This run uses the IHP SG13G2 PDK with a modified .lib file. The gates' delay, capacitance and power values were changed, so the results differ from those of the original IHP SG13G2. The other PDK files (.lef, .gds, wire RC) are unchanged.

<file path="src/rtl/theremin_sample_sequencer.sv">
// Per-frame audio sequencer for the theremin tone path: on each DACLRCK rise it fetches
// one generator sample at the current phase, writes it to both FIFO channels, then advances the phase.
module theremin_sample_sequencer #(
    parameter int unsigned         DATA_W      = 24,
    parameter int unsigned         PHASE_W     = 32,
    parameter logic [PHASE_W-1:0]  STEP_INIT   = 32'd1_000_000,
    parameter logic [PHASE_W-1:0]  STEP_DELTA  = 32'd10_000,
    parameter logic [PHASE_W-1:0]  STEP_MIN    = 32'd100_000,
    parameter logic [PHASE_W-1:0]  STEP_MAX    = 32'd50_000_000,
    parameter int unsigned         ACK_TIMEOUT = 255
) (
    input  logic               clk_clk,
    input  logic               reset_reset,
    input  logic               daclrc,
    input  logic [1:0]         freq_up_down,
    output logic               gen_req,
    output logic [PHASE_W-1:0] gen_phase,
    input  logic               gen_ack,
    input  logic [DATA_W-1:0]  gen_sample,
    output logic               fifo_wr,
    output logic               fifo_chan,
    output logic [DATA_W-1:0]  fifo_data,
    input  logic               fifo_full,
    output logic [PHASE_W-1:0] step,
    output logic [15:0]        drop_cnt,
    output logic               busy
);

    localparam int unsigned CNT_W  = $clog2(ACK_TIMEOUT + 1);
    localparam int unsigned STEP_W = PHASE_W + 1;

    typedef enum logic [1:0] {
        IDLE     = 2'd0,
        WAIT_ACK = 2'd1,
        WR_L     = 2'd2,
        WR_R     = 2'd3
    } state_t;

    state_t             state;
    logic [PHASE_W-1:0] phase;
    logic [CNT_W-1:0]   ack_cnt;
    logic               pending;
    logic [1:0]         drop_owed;

    logic [2:0]         lrc_sync;
    logic [1:0]         key_s1;
    logic [1:0]         key_s2;
    logic [1:0]         key_s3;

    logic               frame_edge;
    logic               key_up;
    logic               key_dn;
    logic               ack_timeout;
    logic               ev_proto;
    logic               ev_lost;
    logic [2:0]         drop_req;
    logic [STEP_W-1:0]  step_inc;
    logic [STEP_W-1:0]  step_dec;

    // Synchronizers for the asynchronous codec clock and keys, plus an edge-detect stage
    always_ff @(posedge clk_clk or posedge reset_reset) begin
        if (reset_reset) begin
            lrc_sync <= '0;
            key_s1   <= '0;
            key_s2   <= '0;
            key_s3   <= '0;
        end else begin
            lrc_sync <= {lrc_sync[1:0], daclrc};
            key_s1   <= freq_up_down;
            key_s2   <= key_s1;
            key_s3   <= key_s2;
        end
    end

    assign frame_edge = lrc_sync[1] & ~lrc_sync[2];
    assign key_up     = ~key_s2[0] & key_s3[0];
    assign key_dn     = ~key_s2[1] & key_s3[1];

    // Step arithmetic is one bit wider so clamping sees overflow/underflow instead of a wrap
    assign step_inc = {1'b0, step} + STEP_W'(STEP_DELTA);
    assign step_dec = {1'b0, step} - STEP_W'(STEP_DELTA);

    always_ff @(posedge clk_clk or posedge reset_reset) begin
        if (reset_reset) begin
            step <= STEP_INIT;
        end else if (key_up && !key_dn) begin
            step <= (step_inc > STEP_W'(STEP_MAX)) ? STEP_MAX : step_inc[PHASE_W-1:0];
        end else if (key_dn && !key_up) begin
            step <= (step_dec[PHASE_W] || step_dec < STEP_W'(STEP_MIN)) ? STEP_MIN
                                                                        : step_dec[PHASE_W-1:0];
        end
    end

    assign ack_timeout = (state == WAIT_ACK) && !gen_ack && (ack_cnt == CNT_W'(ACK_TIMEOUT - 1));
    assign ev_proto    = ack_timeout || (((state == WR_L) || (state == WR_R)) && fifo_full);
    assign ev_lost     = frame_edge && pending && (state != IDLE);

    // Coincident drop events are folded into an owed count and drained one per cycle
    always_comb begin
        drop_req = 3'(drop_owed) + 3'(ev_proto) + 3'(ev_lost);
    end

    always_ff @(posedge clk_clk or posedge reset_reset) begin
        if (reset_reset) begin
            drop_cnt  <= '0;
            drop_owed <= '0;
        end else if (drop_req != 3'd0) begin
            if (drop_cnt != 16'hFFFF) begin
                drop_cnt <= drop_cnt + 16'd1;
            end
            drop_owed <= 2'(drop_req - 3'd1);
        end
    end

    // Write strobe is gated by the live full flag so a full FIFO is never written
    assign fifo_wr = ((state == WR_L) || (state == WR_R)) && !fifo_full;

    // Frame sequencing FSM
    always_ff @(posedge clk_clk or posedge reset_reset) begin
        if (reset_reset) begin
            state     <= IDLE;
            gen_req   <= 1'b0;
            gen_phase <= '0;
            fifo_chan <= 1'b0;
            fifo_data <= '0;
            phase     <= '0;
            ack_cnt   <= '0;
            pending   <= 1'b0;
            busy      <= 1'b0;
        end else begin
            case (state)
                IDLE: begin
                    if (frame_edge || pending) begin
                        gen_phase <= phase;
                        gen_req   <= 1'b1;
                        ack_cnt   <= '0;
                        busy      <= 1'b1;
                        state     <= WAIT_ACK;
                    end
                end
                WAIT_ACK: begin
                    if (gen_ack) begin
                        fifo_data <= gen_sample;
                        fifo_chan <= 1'b0;
                        gen_req   <= 1'b0;
                        state     <= WR_L;
                    end else if (ack_timeout) begin
                        fifo_data <= '0;
                        fifo_chan <= 1'b0;
                        gen_req   <= 1'b0;
                        state     <= WR_L;
                    end else begin
                        ack_cnt <= ack_cnt + CNT_W'(1);
                    end
                end
                WR_L: begin
                    fifo_chan <= 1'b1;
                    state     <= WR_R;
                end
                WR_R: begin
                    phase <= phase + step;
                    busy  <= 1'b0;
                    state <= IDLE;
                end
                default: begin
                    gen_req <= 1'b0;
                    busy    <= 1'b0;
                    state   <= IDLE;
                end
            endcase

            // In IDLE a pending frame is consumed; an edge arriving alongside it stays pending
            if (state == IDLE) begin
                pending <= pending & frame_edge;
            end else if (frame_edge) begin
                pending <= 1'b1;
            end
        end
    end

endmodule

</file>
<file path="config.mk">
export PLATFORM = ihp-sg13g2
export DESIGN_NAME = theremin_sample_sequencer
export DESIGN_NICKNAME = d
export VERILOG_FILES = /design/src/rtl/theremin_sample_sequencer.sv
export SDC_FILE = /design/constraint.sdc
export NUM_CORES = 1
export LEC_CHECK = 0
export ABC_AREA = 1
export BUFFER_PORTS_ARGS = -buffer_cell sg13g2_buf_2
export CORE_MARGIN = 20
export CORE_UTILIZATION = 35
export CTS_CLUSTER_DIAMETER = 60
export DETAILED_ROUTE_END_ITERATION = 8
export LIB_FILES = /design/modified/sg13g2_stdcell_typ_1p20V_25C.lib
export SLEW_MARGIN = 40
export SYNTH_ARGS = -nofsm -noshare
export SYNTH_HDL_FRONTEND = slang
export SYNTH_SLANG_ARGS = --single-unit
</file>
<file path="constraint.sdc">
create_clock -name clk_clk -period 19.4 [get_ports clk_clk]
set_clock_uncertainty 0.1 [all_clocks]
set_input_delay 3.88 -clock clk_clk [delete_from_list [all_inputs] [get_ports clk_clk]]
set_output_delay 3.88 -clock clk_clk [all_outputs]
set_load 0.02 [all_outputs]
</file>
<file path="ihp-sg13g2_excerpts/config.mk">
# From ihp-sg13g2/config.mk (excerpt)
# The design's config.mk overrides what is set with ?=.
export DONT_USE_CELLS += \
sg13g2_lgcp_1 \
sg13g2_sighold \
sg13g2_slgcp_1 \
sg13g2_dfrbp_2
export MIN_ROUTING_LAYER    ?= Metal2
export MAX_ROUTING_LAYER    ?= Metal5
</file>
<file path="ihp-sg13g2_excerpts/tech.lef">
# From ihp-sg13g2/lef/sg13g2_tech.lef (excerpt)
LAYER Metal1
  TYPE ROUTING ;
  DIRECTION HORIZONTAL ;
  PITCH 0.42 ;
  WIDTH 0.16 ;
END Metal1
LAYER Metal2
  TYPE ROUTING ;
  DIRECTION VERTICAL ;
  PITCH 0.48 ;
  WIDTH 0.20 ;
END Metal2
LAYER Metal3
  TYPE ROUTING ;
  DIRECTION HORIZONTAL ;
  PITCH 0.42 ;
  WIDTH 0.20 ;
END Metal3
LAYER Metal4
  TYPE ROUTING ;
  DIRECTION VERTICAL ;
  PITCH 0.48 ;
  WIDTH 0.20 ;
END Metal4
LAYER Metal5
  TYPE ROUTING ;
  DIRECTION HORIZONTAL ;
  PITCH 0.42 ;
  WIDTH 0.20 ;
END Metal5
# From ihp-sg13g2/lef/sg13g2_stdcell.lef (excerpt)
SITE CoreSite
  CLASS CORE ;
  SIZE 0.48 BY 3.78 ;
END CoreSite
</file>
<file path="ihp-sg13g2_excerpts/setRC.tcl">
# From ihp-sg13g2/setRC.tcl (excerpt)
# Resistance in kohm and capacitance in pF, per um of wire. Final timing uses extracted values instead.
set_layer_rc -layer Metal2 -resistance 2.53519E-03 -capacitance 1.69121E-04
set_layer_rc -layer Metal3 -resistance 1.54329E-03 -capacitance 1.82832E-04
set_layer_rc -layer Metal4 -resistance 6.31424E-04 -capacitance 1.66454E-04
set_layer_rc -layer Metal5 -resistance 6.84051E-04 -capacitance 8.57431E-05
set_wire_rc -signal -resistance 2.07259E-03 -capacitance 1.73072E-04
set_wire_rc -clock -resistance 2.48603E-03 -capacitance 1.44812E-04
</file>
<file path="ihp-sg13g2_excerpts/modified/cells.lib">
/* Modified .lib (not the original IHP SG13G2 values) */
/* An excerpt, not the whole library; the values are the modified ones that the flow read. It holds,
   for a selection of cell families, the type with the most total area after synthesis of run 1. It
   also covers part of the worst setup path after layout of run 1. Some of that path's arcs have
   their delay table, with only the index points near the path's slews and loads. The other tables
   are samples, cut to their first index points. Other cells, attributes and tables are omitted. */
/* /design/modified/sg13g2_stdcell_typ_1p20V_25C.lib (modified) */
library (sg13g2_stdcell_typ_1p20V_25C) {
  delay_model : table_lookup;
  capacitive_load_unit (1,pf);
  leakage_power_unit : "1pW";
  time_unit : "1ns";
  voltage_unit : "1V";
  nom_voltage : 1.2;
  power_lut_template (POWER_7x7ds1) {
    variable_1 : input_transition_time;
    variable_2 : total_output_net_capacitance;
  }
  lu_table_template (TIMING_DELAY_7x7ds1) {
    variable_1 : input_net_transition;
    variable_2 : total_output_net_capacitance;
  }
  power_lut_template (passive_POWER_7x1ds1) {
    variable_1 : input_transition_time;
  }
  cell (sg13g2_a21oi_1) {
    area : 9.072;
    cell_leakage_power : 115.622;
    pin (Y) {
      direction : "output";
      function : "!((A1*A2)+B1)";
      timing () {
        related_pin : "A1";
        timing_sense : negative_unate;
        timing_type : combinational;
        cell_rise (TIMING_DELAY_7x7ds1) {
          index_1 ("0.0186, 0.0966, 0.174");
          index_2 ("0.001, 0.0234");
          values ( \
            "0.0572304, 0.218018", \
            "0.0886303, 0.257618", \
            "0.105819, 0.290911" \
          );
        }
      }
      internal_power () {
        related_pin : "B1";
        rise_power (POWER_7x7ds1) {
          index_1 ("0.0186, 0.0966");
          index_2 ("0.001, 0.0234, 0.039");
          values ( \
            "0.00370403, 0.00444306, 0.00437489", \
            "0.00360585, 0.00403202, 0.00411135" \
          );
        }
      }
    }
    pin (A1) {
      direction : "input";
      capacitance : 0.00319476;
    }
    pin (A2) {
      direction : "input";
      capacitance : 0.00323246;
    }
    pin (B1) {
      direction : "input";
      capacitance : 0.00305099;
    }
  }
  cell (sg13g2_and2_1) {
    area : 9.072;
    cell_leakage_power : 107.336;
    pin (X) {
      direction : "output";
      function : "(A*B)";
      timing () {
        related_pin : "A";
        timing_sense : positive_unate;
        timing_type : combinational;
        cell_rise (TIMING_DELAY_7x7ds1) {
          index_1 ("0.0186, 0.0966, 0.174");
          index_2 ("0.001, 0.0234");
          values ( \
            "0.0716013, 0.145889", \
            "0.106366, 0.181705", \
            "0.12918, 0.205411" \
          );
        }
      }
    }
    pin (A) {
      direction : "input";
      capacitance : 0.00259341;
    }
    pin (B) {
      direction : "input";
      capacitance : 0.00258684;
    }
  }
  cell (sg13g2_buf_1) {
    area : 7.2576;
    cell_leakage_power : 87.1504;
    pin (X) {
      direction : "output";
      function : "A";
    }
    pin (A) {
      direction : "input";
      capacitance : 0.00224076;
    }
  }
  cell (sg13g2_buf_2) {
    area : 9.072;
    pin (X) {
      direction : "output";
      function : "A";
      timing () {
        related_pin : "A";
        timing_sense : positive_unate;
        timing_type : combinational;
        cell_rise (TIMING_DELAY_7x7ds1) {
          index_1 ("0.0966, 0.174");
          index_2 ("0.001, 0.0468, 0.078");
          values ( \
            "0.113145, 0.199315, 0.252212", \
            "0.142457, 0.230419, 0.283398" \
          );
        }
        cell_fall (TIMING_DELAY_7x7ds1) {
          index_1 ("0.0186, 0.0966, 0.174");
          index_2 ("0.001, 0.0468");
          values ( \
            "0.0738677, 0.148307", \
            "0.117768, 0.19378", \
            "0.14663, 0.224947" \
          );
        }
      }
    }
    pin (A) {
      direction : "input";
      capacitance : 0.00259307;
    }
  }
  cell (sg13g2_dfrbpq_1) {
    area : 48.9888;
    cell_leakage_power : 536.042;
    pin (Q) {
      direction : "output";
      function : "IQ";
      timing () {
        related_pin : "CLK";
        timing_sense : non_unate;
        timing_type : rising_edge;
        cell_rise (TIMING_DELAY_7x7ds1) {
          index_1 ("0.0186, 0.0966");
          index_2 ("0.001, 0.0234");
          values ( \
            "0.225089, 0.319041", \
            "0.279192, 0.373971" \
          );
        }
      }
    }
    pin (CLK) {
      direction : "input";
      capacitance : 0.0034898;
      internal_power () {
        rise_power (passive_POWER_7x1ds1) {
          index_1 ("0.0186, 0.0966");
          values ( \
            "0.0131457, 0.012686" \
          );
        }
      }
    }
    pin (D) {
      direction : "input";
      capacitance : 0.00178872;
    }
    pin (RESET_B) {
      direction : "input";
      capacitance : 0.00640919;
    }
    ff (IQ,IQN) {
      clear : "RESET_B'";
      clocked_on : "CLK";
      next_state : "D";
    }
  }
  cell (sg13g2_inv_1) {
    area : 5.4432;
    cell_leakage_power : 37.8019;
    pin (Y) {
      direction : "output";
      function : "!(A)";
      timing () {
        related_pin : "A";
        timing_sense : negative_unate;
        timing_type : combinational;
        cell_rise (TIMING_DELAY_7x7ds1) {
          index_1 ("0.0186, 0.0966");
          index_2 ("0.001, 0.0234, 0.039");
          values ( \
            "0.0355769, 0.146872, 0.221677", \
            "0.0689118, 0.220366, 0.298152" \
          );
        }
      }
    }
    pin (A) {
      direction : "input";
      capacitance : 0.0040431;
    }
  }
  cell (sg13g2_mux2_1) {
    area : 18.144;
    cell_leakage_power : 206.925;
    pin (X) {
      direction : "output";
      function : "(!S*A0)+(S*A1)";
      timing () {
        related_pin : "A0";
        timing_sense : positive_unate;
        timing_type : combinational;
        cell_rise (TIMING_DELAY_7x7ds1) {
          index_1 ("0.0186, 0.0966, 0.174");
          index_2 ("0.001, 0.0234");
          values ( \
            "0.093315, 0.176728", \
            "0.135262, 0.219067", \
            "0.163806, 0.248666" \
          );
        }
      }
    }
    pin (A0) {
      direction : "input";
      capacitance : 0.00300299;
    }
    pin (A1) {
      direction : "input";
      capacitance : 0.00311538;
    }
    pin (S) {
      direction : "input";
      capacitance : 0.00545433;
    }
  }
  cell (sg13g2_nand3_1) {
    area : 9.072;
    cell_leakage_power : 58.4138;
    pin (Y) {
      direction : "output";
      function : "!(A*B*C)";
      timing () {
        related_pin : "A";
        timing_sense : negative_unate;
        timing_type : combinational;
        cell_rise (TIMING_DELAY_7x7ds1) {
          index_1 ("0.0186, 0.0966");
          index_2 ("0.001, 0.0234");
          values ( \
            "0.0450887, 0.157321", \
            "0.0867578, 0.232968" \
          );
        }
      }
    }
    pin (A) {
      direction : "input";
      capacitance : 0.00434845;
    }
    pin (B) {
      direction : "input";
      capacitance : 0.00454433;
    }
    pin (C) {
      direction : "input";
      capacitance : 0.00449855;
    }
  }
  cell (sg13g2_nor2_1) {
    area : 7.2576;
    cell_leakage_power : 84.582;
    pin (Y) {
      direction : "output";
      function : "!(A+B)";
      timing () {
        related_pin : "A";
        timing_sense : negative_unate;
        timing_type : combinational;
        cell_rise (TIMING_DELAY_7x7ds1) {
          index_1 ("0.0186, 0.0966");
          index_2 ("0.001, 0.0234, 0.039");
          values ( \
            "0.0734088, 0.302605, 0.459718", \
            "0.114819, 0.35707, 0.514712" \
          );
        }
      }
    }
    pin (A) {
      direction : "input";
      capacitance : 0.00462183;
    }
    pin (B) {
      direction : "input";
      capacitance : 0.00443697;
    }
  }
  cell (sg13g2_o21ai_1) {
    area : 9.072;
    cell_leakage_power : 87.3816;
    pin (Y) {
      direction : "output";
      function : "!((A1+A2)*B1)";
      timing () {
        related_pin : "A1";
        timing_sense : negative_unate;
        timing_type : combinational;
        cell_rise (TIMING_DELAY_7x7ds1) {
          index_1 ("0.0186, 0.0966");
          index_2 ("0.001, 0.0234, 0.039");
          values ( \
            "0.0929097, 0.310842, 0.460068", \
            "0.132534, 0.355884, 0.505504" \
          );
        }
      }
    }
    pin (A1) {
      direction : "input";
      capacitance : 0.00448416;
    }
    pin (A2) {
      direction : "input";
      capacitance : 0.004443;
    }
    pin (B1) {
      direction : "input";
      capacitance : 0.00426881;
    }
  }
  cell (sg13g2_or3_1) {
    area : 12.7008;
    cell_leakage_power : 87.7846;
    pin (X) {
      direction : "output";
      function : "(A+B+C)";
      timing () {
        related_pin : "A";
        timing_sense : positive_unate;
        timing_type : combinational;
        cell_rise (TIMING_DELAY_7x7ds1) {
          index_1 ("0.0186, 0.0966, 0.174");
          index_2 ("0.001, 0.0234, 0.039");
          values ( \
            "0.060683, 0.124265, 0.165353", \
            "0.0991155, 0.163068, 0.204118", \
            "0.125245, 0.190224, 0.231238" \
          );
        }
      }
    }
    pin (A) {
      direction : "input";
      capacitance : 0.00368381;
    }
    pin (B) {
      direction : "input";
      capacitance : 0.00358923;
    }
    pin (C) {
      direction : "input";
      capacitance : 0.00341237;
    }
  }
  cell (sg13g2_tielo) {
    area : 7.2576;
    cell_leakage_power : 59.005;
    pin (L_LO) {
      direction : "output";
      function : "0";
    }
  }
  cell (sg13g2_xnor2_1) {
    area : 14.5152;
    cell_leakage_power : 231.773;
    pin (Y) {
      direction : "output";
      function : "!(A^B)";
      timing () {
        related_pin : "A";
        timing_sense : non_unate;
        timing_type : combinational;
        cell_rise (TIMING_DELAY_7x7ds1) {
          index_1 ("0.0186, 0.0966");
          index_2 ("0.001, 0.0234");
          values ( \
            "0.0663632, 0.227426", \
            "0.0999641, 0.266671" \
          );
        }
      }
      internal_power () {
        related_pin : "B";
        rise_power (POWER_7x7ds1) {
          index_1 ("0.0186, 0.0966, 0.174");
          index_2 ("0.001, 0.0234, 0.039");
          values ( \
            "0.0117729, 0.011724, 0.0114569", \
            "0.0112739, 0.0115072, 0.0114505", \
            "0.0112821, 0.0115278, 0.0114464" \
          );
        }
      }
    }
    pin (A) {
      direction : "input";
      capacitance : 0.0062964;
    }
    pin (B) {
      direction : "input";
      capacitance : 0.00569891;
    }
  }
}
</file>
The following results are with the modified .lib, not the original.
### Word level (Yosys, flattened, before mapping)

Index checks and enable logic that the tools add are counted.
Widths: inputs -> output; s select.

* bits in registers: 161
* latch bits: 0
* memory bits (writable): 0
* ROM bits: 0
* input port bits: 31
* output and inout bits: 108
* memories kept: 0

* add/subtract/negate cells: 8
* $mul: 0
* div/mod/pow operators: 0
* order comparisons: 2
* equality and inequality tests: 9
* shifts and indexed selects: 0
* multiplexer cells: 22
* bitwise logic cells: 7
* reduce and logical (&&, ||, !) cells: 33

Operator list (count)
* $mux 32: 4
* $mux 24: 2
* $add 32x14->33 const B: 1
* $gt 33x26->1 const B: 1
* $lt 33x17->1 const B: 1
* $sub 32x14->33 const B: 1
* $add 32x32->32: 1
* $mux 8: 3
* $add 16x1->16 const B: 1
* $ne 16x16->1 const B: 1
* $pmux 8 s2: 1
* $reduce_bool 2->1: 7
* $reduce_and 2->1: 6
* $add 8x1->8 const B: 1
* $eq 8x8->1 const B: 1
* $logic_and 1x1->1: 8
* $pmux 2 s4: 1
* $mux 2: 3
* $ne 2x2->1 const B: 3
* $pmux 1 s2: 3
* $mux 1: 5
* $and 1x1->1: 4
* $eq 2x2->1 const B: 2
* $logic_not 1->1: 4
* other kinds (11): 16

### Longest topological paths before layout

Gate-level depths: netlist of run 1.

* depth after elaboration: 8
* depth in mapped cells: 29

### Worst setup path before layout of run 1

OpenSTA, ideal clock, no wires.

* path type: input to output
* start point: input fifo_full
* end point: output fifo_wr
* data arrival time: 4.135 ns
* required time: 15.420 ns
* path slack: 11.285 ns
* stages on the path: 1
* buffers on the path: 0
* cells stage by stage: nor2_1

* cells in the longest elaborated chain, start to end: 2

RTL lines
* from (decl): line 23 `input logic fifo_full,`
* $logic_not 1->1: line 116 `assign fifo_wr = ((state == WR_L) || (state == WR_R)) && !fifo_full;`
* $logic_and 1x1->1: line 116
* to (decl): line 20 `output logic fifo_wr,`

Every way passes these cells.

### Worst setup path in the final report of run 1

Ends and elaborated chain as after synthesis.

### Cells and area after synthesis of run 1, for the excerpt's cell types

Cells by type
* dfrbpq_1: count 155, total area 7593.3 um^2
* xnor2_1: count 68, total area 987.0 um^2
* a21oi_1: count 97, total area 880.0 um^2
* nor2_1: count 117, total area 849.1 um^2
* o21ai_1: count 82, total area 743.9 um^2
* inv_1: count 125, total area 680.4 um^2
* nand3_1: count 49, total area 444.5 um^2
* buf_1: count 48, total area 348.4 um^2
* mux2_1: count 14, total area 254.0 um^2
* buf_2: count 16, total area 145.2 um^2
* or3_1: count 11, total area 139.7 um^2
* and2_1: count 7, total area 63.5 um^2
* tielo: count 1, total area 7.3 um^2
* other types (25): count 203, total area 2103.6 um^2
* all cells: count 993, total area 15239.9 um^2

### Slew, load and delay along the final worst setup path of run 1

Extracted parasitics: loads include the wires, and delays are computed at the effective capacitance, not at the whole load.

* path type: input to output
* arrival at the input port: 3.8800 ns

Arc by arc
* buf_2: arc A -> X, edges fall -> fall, input wire delay 0.0000 ns, slew at the input 0.0001 ns, output load 0.0104 pF, cell delay 0.0787 ns
* nor2_1: arc A -> Y, edges fall -> rise, input wire delay 0.0000 ns, slew at the input 0.0337 ns, output load 0.0032 pF, cell delay 0.1046 ns
* buf_2: arc A -> X, edges rise -> rise, input wire delay 0.0000 ns, slew at the input 0.1273 ns, output load 0.0229 pF, cell delay 0.1661 ns

* data arrival time: 4.2298 ns
* required time: 15.4200 ns
* path slack: 11.1902 ns

The following results are with the modified .lib, not the original.
==> results of run 1 <==
stage by stage:
stage / instance area (µm²) / utilization, % / cells / worst slack, ns / total power, mW
floorplan: 15300 / - / 997 / 9.01 / 1.20
global placement: 16300 / 38.4 / 1125 / 11.18 / 1.32
detailed placement: 16300 / 38.4 / 1125 / 11.19 / 1.33
CTS: 17900 / 42.2 / 1179 / 11.18 / 1.76
global route: 17900 / 42.2 / 1179 / 11.13 / 1.84
finish: 17900 / 42.2 / 1179 / 11.19 / 1.75
placed cells by master (no fill, tap or decap), drive strengths merged:
cell type,netlist,layout
buf,67,249
nor2b,12,12
nand4,8,8
nand3,49,49
or2,5,5
xnor2,68,68
nor3,10,10
a21o,13,13
xor2,9,9
nand2,56,56
a22oi,29,29
tielo,1,5
o21ai,82,82
or3,11,11
nand3b,3,3
nor4,7,7
and2,8,8
a21oi,99,99
nand2b,13,13
nor2,130,130
inv,140,140
dfrbpq,155,155
mux2,14,14
and3,4,4
layer usage:
metal	vias to the layer above	part of all wire, %	GRT usage [%]
Metal1	3716	-	-
Metal2	3165	51	14.9
Metal3	71	49	11.4
Metal4	4	0.90	0
Metal5	-	0.043	0
logic make-up (layout without fill, tap and decap cells):
| family | Yosys count | count (layout) | synth area share (%) |
|---|---|---|---|
| buffers and inverters | 207 | 389 | 9.20 |
| AND/OR/NAND/NOR | 316 | 316 | 17.9 |
| other | 1 | 5 | 0.0476 |
| AO/OA/AOI/OAI | 223 | 223 | 14.0 |
| XOR/XNOR | 77 | 77 | 7.33 |
| flip-flops | 155 | 155 | 49.8 |
| multiplexers | 14 | 14 | 1.67 |
area by class of cell:
cell class	instances	share of cell area [%]
Clock buffer	54	8.80
Timing Repair Buffer	195	9.24
Sequential cell	155	42.4
Inverter	140	4.61
Tie cell	5	0.202
Multi-Input combinational cell	630	34.8
state kept, by name (all words and copies together), names as in the netlist:
signal / count
drop_cnt: 16
key_s3: 2
key_s1: 2
gen_phase: 31
ack_cnt: 8
phase: 31
lrc_sync: 3
state: 2
pending: 1
fifo_data: 24
step: 28
gen_req: 1
fifo_chan: 1
busy: 1
key_s2: 2
drop_owed: 2
power by group through the flow:
stage	registers [mW]	logic [mW]	clock network, mW
finish	0.765	0.558	0.426
global route	0.776	0.613	0.447
CTS	0.767	0.564	0.431
detailed placement	0.771	0.560	0
global placement	0.769	0.552	0
floorplan	0.785	0.418	0
critical path: stages:
cell and delay (ns):
buf_2 0.08, nor2_1 0.10, buf_2 0.17
path summary, 6_finish.rpt:
check | startpoint | endpoint | slack [ns] | cells past startpoint
worst max-delay path | fifo_full | fifo_wr | 11.19 | 3
worst min-delay path | key_s1[1] | key_s2[1] | 0.19 | 0
worst max register to register | step[5] | step[9] | 12.95 | 28
worst min register to register | key_s1[1] | key_s2[1] | 0.19 | 0
max in group asynchronous | reset_reset | step[4] | 13.62 | 7
min in group asynchronous | reset_reset | key_s2[0] | 3.79 | 2
==> impl_metrics.tcl, run 1 <==
set metrics [dict create \
    synth_top_area_share_pct 49.8 \
    synth_area_per_cell_um2 15.3 \
    max_freq_ghz 0.122 \
    drt-initial-drc-count 274 \
    hp-class "flip-flop to flip-flop" \
    yosysWarnings 1 \
    drv_fanout 1 \
    cts_hold_buf 0 \
    clock_sinks 155 \
    dp_hpwl_mm 23.4 \
    io_pins 139 \
    crit_type "primary input to primary output" \
    cts_max_level 5 \
    cp_max_fo 2 \
    slew_headroom_pct 62.2 \
    cts_tree "done" \
    synth_area_mm2 0.0152 \
    filler_cell_count 2609 \
    drt-metal2-wl_mm 15.2 \
    hold_viol 0 \
    dieArea_mm2 0.0618 \
    min_period_ns 8.21 \
    gp_congestion 0.514 \
    die_y_um 249 \
    root_buffer "buf_8" \
    regArea_mm2 0.00759 \
    drive_above_1_share_pct 19.8 \
    setup_viol_count_final 0 \
    antennaDiodeCount 0 \
    synth_cells 993 \
    grt_pass1_vias 7351 \
    cts_setup_buffers 0 \
    ys.flop_type "dfrbpq_1" \
    combPwrFrac_pct 31.9 \
    seqPwrFrac_pct 43.7 \
    p_leak_nw 1650 \
    metal4_length_um 271 \
    wl_metal3_mm 14.6 \
    sw_frac_of_total_pct 28.3 \
    route.detailed.drc 0 \
    clk_pin_slew_ns 0.03 \
    grt_max_degree 17 \
    ys_top_cells_by_count "dfrbpq_1 (155), inv_1 (125), nor2_1 (117)" \
    hold_ws_ns 0.185 \
    tap_cells 0 \
    start_util_pct 35.8 \
    p_clk_share_pct 24.3 \
    arrival_ns 4.23 \
    vias 6956 \
    track_usage_pct 6.48 \
    viasPerCell 5.90 \
    vdd_drop_max_v 0.00106 \
    clk_path_buf_depth 3 \
    area_delta_synth_final_pct 17.6 \
    antenna_found_initial 0 \
    final.period_utilization_pct 42.3 \
    die-width_um 249 \
    cp-start-kind "primary input" \
    power.density_mw_per_mm2 97.5 \
    grt_pass1_wl_mm 47.4 \
    failed_checks "fanout limit" \
    status "finished, violations left" \
    worstMarginPinSlew_ns 0.948 \
    grt.overflow.total 0 \
    nets 1207 \
    ctsResizeCount 0 \
    core_area_mm2 0.0425 \
    avgRoutedWirePerCell_um 25.5 \
    dr.pass1.iters 4 \
    final_max_slew_viol_count 0 \
    maxCapViolations 0 \
    clk_latency_ns 0.46 \
    yosysUniqueCellTypes 38 \
    io_buffers 133 \
    seq_area_frac_synth_pct 49.8 \
    routed_wl_mm 30.0 \
    rsz0062_at_grt "no" \
    synth_area_leaders "dfrbpq_1 (50%), xnor2_1 (6.5%), a21oi_1 (5.8%)" \
    synth_seq_cells 155 \
    p_switching_uw 494 \
    p_int_mw 1.25 \
    post-synth-top-count-cell "dfrbpq_1" \
    multi_input_area_mm2 0.00624 \
    drtAntennaViolNets 0 \
    timing.setup.tns_ns 0 \
    critPathRequiredTime_ns 15.42 \
    num_rows 54 \
    synth_top_area_cell "dfrbpq_1" \
    cp-end-kind "primary output" \
    cts_buffers 49 \
]
Note: power is estimated with default switching activity, not from simulation.
==> run 2, diff against run 1 <==
==> constraint.sdc (replaced) <==
create_clock -name clk_clk -period 8.31 [get_ports clk_clk]
set_clock_uncertainty 0.1 [all_clocks]
set_input_delay 1.662 -clock clk_clk [delete_from_list [all_inputs] [get_ports clk_clk]]
set_output_delay 1.662 -clock clk_clk [all_outputs]
set_load 0.02 [all_outputs]
The following results are with the modified .lib, not the original.
==> impl_metrics.tcl, run 2 (synthesis results as in run 1) <==
set metrics [dict create \
    critPathRequiredTime_ns 8.50 \
    io_pins 139 \
    clock_sinks 155 \
    drive_above_1_share_pct 19.9 \
    p_leak_nw 1650 \
    layout_common_cells "dfrbpq_1 (155), buf_2 (133), inv_1 (125)" \
    area_delta_synth_final_pct 17.6 \
    antennaDiodeCount 0 \
    io_buffers 133 \
    power.density_mw_per_mm2 228 \
    antenna_found_initial 0 \
    place_ws_ns 2.08 \
    filler_cell_count 2608 \
    drtAntennaViolNets 0 \
    utilization_pct 42.1 \
    cts_buffers 49 \
    die-width_um 249 \
    placed_area_mm2 0.0163 \
    cts_max_level 5 \
    failed_checks "fanout limit" \
    start_util_pct 35.8 \
    cp-end-kind "flip-flop" \
    crit_type "flip-flop to flip-flop" \
    grt_max_degree 17 \
    track_usage_pct 6.49 \
    min_period_ns 6.47 \
    tap_cells 0 \
    slew_headroom_pct 70.8 \
    num_rows 54 \
    dp_hpwl_mm 23.5 \
    ctsResizeCount 0 \
    cp-start-kind "flip-flop" \
    grt.overflow.total 0 \
    cp_max_fo 7 \
    cts_tree "done" \
    clk_latency_ns 0.46 \
    cts_hold_buf 0 \
    grt_pass1_vias 7349 \
    drv_fanout 1 \
    clk_pin_slew_ns 0.03 \
    hp-class "flip-flop to flip-flop" \
    nets 1206 \
    avgRoutedWirePerCell_um 25.6 \
    die_y_um 249 \
    max_stage_delay_ns 0.49 \
    vias 6944 \
    root_buffer "buf_8" \
    hold_viol 0 \
    arrival_ns 6.66 \
    timing.setup.tns_ns 0 \
    cts_setup_buffers 0 \
    rsz0062_at_grt "no" \
    layout_commonest_cell "dfrbpq_1" \
    hold_ws_ns 0.187 \
    core_area_mm2 0.0425 \
    grt_pass1_wl_mm 47.7 \
    route.detailed.drc 0 \
    dieArea_mm2 0.0618 \
    viasPerCell 5.89 \
    dr.pass1.iters 4 \
    final_max_slew_viol_count 0 \
    routed_wl_mm 30.2 \
    status "finished, violations left" \
    worstMarginPinSlew_ns 0.732 \
    reg.largest.list "gen_phase x31, phase x31, step x28" \
    max_freq_ghz 0.154 \
    gp_congestion 0.513 \
    clk_path_buf_depth 3 \
    cpMostUsedCell "nand2_2" \
    final.period_utilization_pct 77.9 \
    vdd_drop_max_v 0.00201 \
    final_area_mm2 0.0179 \
    layout_setup_ws_ns 1.84 \
    crit_path_top_delay_cell "dfrbpq_1" \
    setup_viol_count_final 0 \
    drt-initial-drc-count 253 \
    maxCapViolations 0 \
]
==> run 2: changes by cell type in the layout (fill, tap and decap cells not counted) <==
cell,delta
buf_1,-1
==> run 2: per-layer routing <==
layer / wire length, µm / track usage, %
Metal3: 14200 / 11.1
Metal2: 15400 / 15.2
Metal4: 452 / 0
Metal5: 55 / 0
==> run 2: power breakdown <==
part           switching [mW]  internal, mW
Combinational           0.711         0.596
Sequential              0.172          1.62
Clock                   0.275         0.713
==> run 2: worst max-delay path, delay by kind of cell, from the launching register on <==
kind / cells / cell delay (ns)
AO/OA/AOI/OAI: 5 / 0.77
AND/OR/NAND/NOR: 18 / 4.22
flip-flops: 1 / 0.49
buffers and inverters: 5 / 0.72
==> run 2: cell type report <==
class | count | area (µm²) | share of cell area (%)
timing repair buffer | 194 | 1650 | 9.20
sequential | 155 | 7590 | 42.4
multi-input combinational | 630 | 6240 | 34.8
tie | 5 | 36.3 | 0.203
inverter | 140 | 826 | 4.61
clock buffer | 54 | 1580 | 8.80
==> run 2: stage by stage <==
stage | total power, mW | std cells
6_report | 4.08 | 1178
5_1_grt | 4.29 | 1178
4_1_cts | 4.11 | 1178
3_5_place_dp | 3.11 | 1124
3_3_place_gp | 3.09 | 1124
2_1_floorplan | 2.81 | 997
==> run 2: worst paths after layout <==
kind | from | to | slack, ns | cells after the start
max | step[5] | step[9] | 1.84 | 28
min | lrc_sync[0] | lrc_sync[1] | 0.19 | 0
max reg2reg | step[5] | step[9] | 1.84 | 28
min in group asynchronous | reset_reset | phase[18] | 1.68 | 2
min reg2reg | lrc_sync[0] | lrc_sync[1] | 0.19 | 0
max in group asynchronous | reset_reset | phase[2] | 4.80 | 7
==> run 3, diff against run 2 <==
--- a/config.mk
+++ b/config.mk
@@ -5,7 +5,7 @@
 export SDC_FILE = /design/constraint.sdc
 export NUM_CORES = 1
 export LEC_CHECK = 0
-export ABC_AREA = 1
+export ABC_AREA = 0
 export BUFFER_PORTS_ARGS = -buffer_cell sg13g2_buf_2
 export CORE_MARGIN = 20
 export CORE_UTILIZATION = 35
==> constraint.sdc (replaced) <==
create_clock -name clk_clk -period 5.6 [get_ports clk_clk]
set_clock_uncertainty 0.1 [all_clocks]
set_input_delay 1.12 -clock clk_clk [delete_from_list [all_inputs] [get_ports clk_clk]]
set_output_delay 1.12 -clock clk_clk [all_outputs]
set_load 0.02 [all_outputs]
The following results are with the modified .lib, not the original.
==> impl_metrics.tcl, run 3 <==
set metrics [dict create \
    drtAntennaViolNets 0 \
    antennaDiodeCount 0 \
    cts_max_level 5 \
    crit_path_top_delay_cell "nor4_2" \
    cts_setup_buffers 0 \
    io_pins 139 \
    io_buffers 133 \
    critical_path.startpoint "step[5]" \
    final_max_slew_viol_count 0 \
    cp_num_buf_inv 2 \
    max_freq_ghz 0.209 \
    die-width_um 254 \
    drv_fanout 1 \
    synth_area_mm2 0.0160 \
    maxCapViolations 0 \
    die_y_um 254 \
    cts_buffers 49 \
    core_area_mm2 0.0444 \
    start_util_pct 36.1 \
    grt.overflow.total 0 \
    reg.largest.list "gen_phase x31, phase x31, step x28" \
    final.period_utilization_pct 85.3 \
    combPwrFrac_pct 34.0 \
    layout_common_cells "dfrbpq_1 (155), buf_2 (133), o21ai_1 (111)" \
    viasPerCell 6.26 \
    max_stage_delay_ns 0.51 \
    vias 7657 \
    vdd_drop_max_v 0.0123 \
    synth_cells 1042 \
    grt_pass1_wl_mm 51.0 \
    cp-end-kind "flip-flop" \
    grt_max_degree 17 \
    drive_above_1_share_pct 16.5 \
    status "finished, violations left" \
    synth_area_per_cell_um2 15.4 \
    p_int_mw 4.44 \
    synth_top_area_share_pct 47.4 \
    route.detailed.drc 0 \
    seq_area_frac_synth_pct 47.4 \
    worstMarginPinSlew_ns 0.820 \
    cp_max_fo 7 \
    cts_tree "done" \
    drt-initial-drc-count 490 \
    ys.flop_type "dfrbpq_1" \
    yosysWarnings 1 \
    dp_hpwl_mm 25.3 \
    seqPwrFrac_pct 42.3 \
    setup_viol_count_final 0 \
    rsz0062_at_grt "no" \
    p_clk_share_pct 23.6 \
    synth_seq_cells 155 \
    critPathRequiredTime_ns 5.76 \
    cp_top_family "simple AND/OR/NAND/NOR gates" \
    nets 1252 \
    min_from "lrc_sync[0]" \
    crit_chain "nand3b_1 > o21ai_1 > o21ai_1 > o21ai_1 > nand4_1 > nor4_2 > nor4_2 > a21oi_2 > nor2_2 > buf_1 > buf_1 > o21ai_1 > nand2_1 > o21ai_1" \
    layout_setup_ws_ns 0.825 \
    avgRoutedWirePerCell_um 26.9 \
    layout_commonest_cell "dfrbpq_1" \
    num_rows 55 \
    clk_latency_ns 0.46 \
    ctsResizeCount 0 \
    hold_viol 0 \
    routed_wl_mm 32.9 \
    area_delta_synth_final_pct 16.4 \
    post-synth-top-count-cell "dfrbpq_1" \
    power.density_mw_per_mm2 334 \
    hp-class "flip-flop to flip-flop" \
    dieArea_mm2 0.0645 \
    failed_checks "fanout limit" \
    place_ws_ns 0.936 \
    clk_path_buf_depth 3 \
    antenna_found_initial 0 \
    tap_cells 0 \
    track_usage_pct 6.60 \
    clk_pin_slew_ns 0.03 \
    crit_type "flip-flop to flip-flop" \
    ys_top_cells_by_count "dfrbpq_1 (155), o21ai_1 (111), nor2_1 (91)" \
    yosysUniqueCellTypes 39 \
    p_leak_nw 1730 \
    regToRegStartpoint "step[5]" \
    cpMostUsedCell "o21ai_1" \
    min_period_ns 4.77 \
    synth_area_leaders "dfrbpq_1 (47%), o21ai_1 (6.3%), xnor2_1 (4.3%)" \
    sw_frac_of_total_pct 28.9 \
    arrival_ns 4.93 \
    clock_sinks 155 \
    root_buffer "buf_8" \
    grt_pass1_vias 7695 \
    gp_congestion 0.495 \
    timing.setup.tns_ns 0 \
    slew_headroom_pct 67.3 \
    p_switching_mw 1.80 \
    synth_top_area_cell "dfrbpq_1" \
    cts_hold_buf 0 \
    cp-start-kind "flip-flop" \
    dr.pass1.iters 5 \
]
run 3: cell count changes in the layout (fill, tap and decap cells not counted), moves of 25 or more:
cell | previous run | this run
inv_1 | 125 | 84
a21oi_1 | 97 | 58
nand2_1 | 44 | 81
o21ai_1 | 82 | 111
nor2_1 | 117 | 91
buf_1 | 61 | 86
run 3: kinds of logic (layout without fill, tap and decap cells):
logic type	count (synthesis)	in the layout	synth area share, %
buffers and inverters	182	360	8.02
muxes	22	22	2.61
AOI/OAI and AO/OA	255	255	16.0
xor gates and xnor gates	69	69	6.25
DFF	155	155	47.4
other	1	5	0.0453
and+or+nand+nor	358	358	19.7
run 3: path summary, 6_finish.rpt:
path	cells past startpoint	slack (ns)	end
min	0	0.18	lrc_sync[1]
max reg2reg	14	0.83	step[18]
max in group asynchronous	6	3.04	phase[10]
min in group asynchronous	2	0.96	drop_cnt[7]
min reg2reg	0	0.18	lrc_sync[1]
max	14	0.83	step[18]
run 3: power groups by stage:
stage               Clock, mW  Combinational [mW]  Sequential (mW)
floorplan                   0                1.64             2.67
global placement            0                2.10             2.65
detailed placement          0                2.12             2.66
CTS                      1.49                2.13             2.64
global route             1.55                2.30             2.68
finish                   1.47                2.12             2.64
run 3: area by class of cell:
cell class                      count  area, µm²
Clock buffer                       54       1580
Tie cell                            5       36.3
Timing Repair Buffer              219       1830
Inverter                           87        483
Multi-Input combinational cell    704       7150
Sequential cell                   155       7590
Fill cell                        2702      25700
run 3: metal layers:
metal / track usage (%) / wire length (µm) / up-vias
Metal1: - / - / 3985
Metal2: 16.9 / 18200 / 3509
Metal3: 10.2 / 14000 / 161
Metal4: 0.0468 / 705 / 2
Metal5: 0 / 25 / -
run 3: worst reg2reg max path: stages, from the launching register on:
cell and delay [ns]:
dfrbpq_1 0.38, nand3b_1 0.48, o21ai_1 0.34, o21ai_1 0.29, o21ai_1 0.27, nand4_1 0.44, nor4_2 0.51, nor4_2 0.20
a21oi_2 0.23, nor2_2 0.30, buf_1 0.27, buf_1 0.20, o21ai_1 0.24, nand2_1 0.18, o21ai_1 0.15
run 3: through the flow:
step           hold slack [ns]  cells  utilization, %  power [mW]  instance area [µm²]
5_1_grt                  0.191   1224            42.0        6.53                18700
3_3_place_gp             0.171   1170            38.5        4.75                17100
2_1_floorplan            0.170   1046               -        4.31                16100
4_1_cts                  0.185   1224            42.0        6.26                18700
6_report                 0.184   1224            42.0        6.24                18700
3_5_place_dp             0.171   1170            38.5        4.78                17100
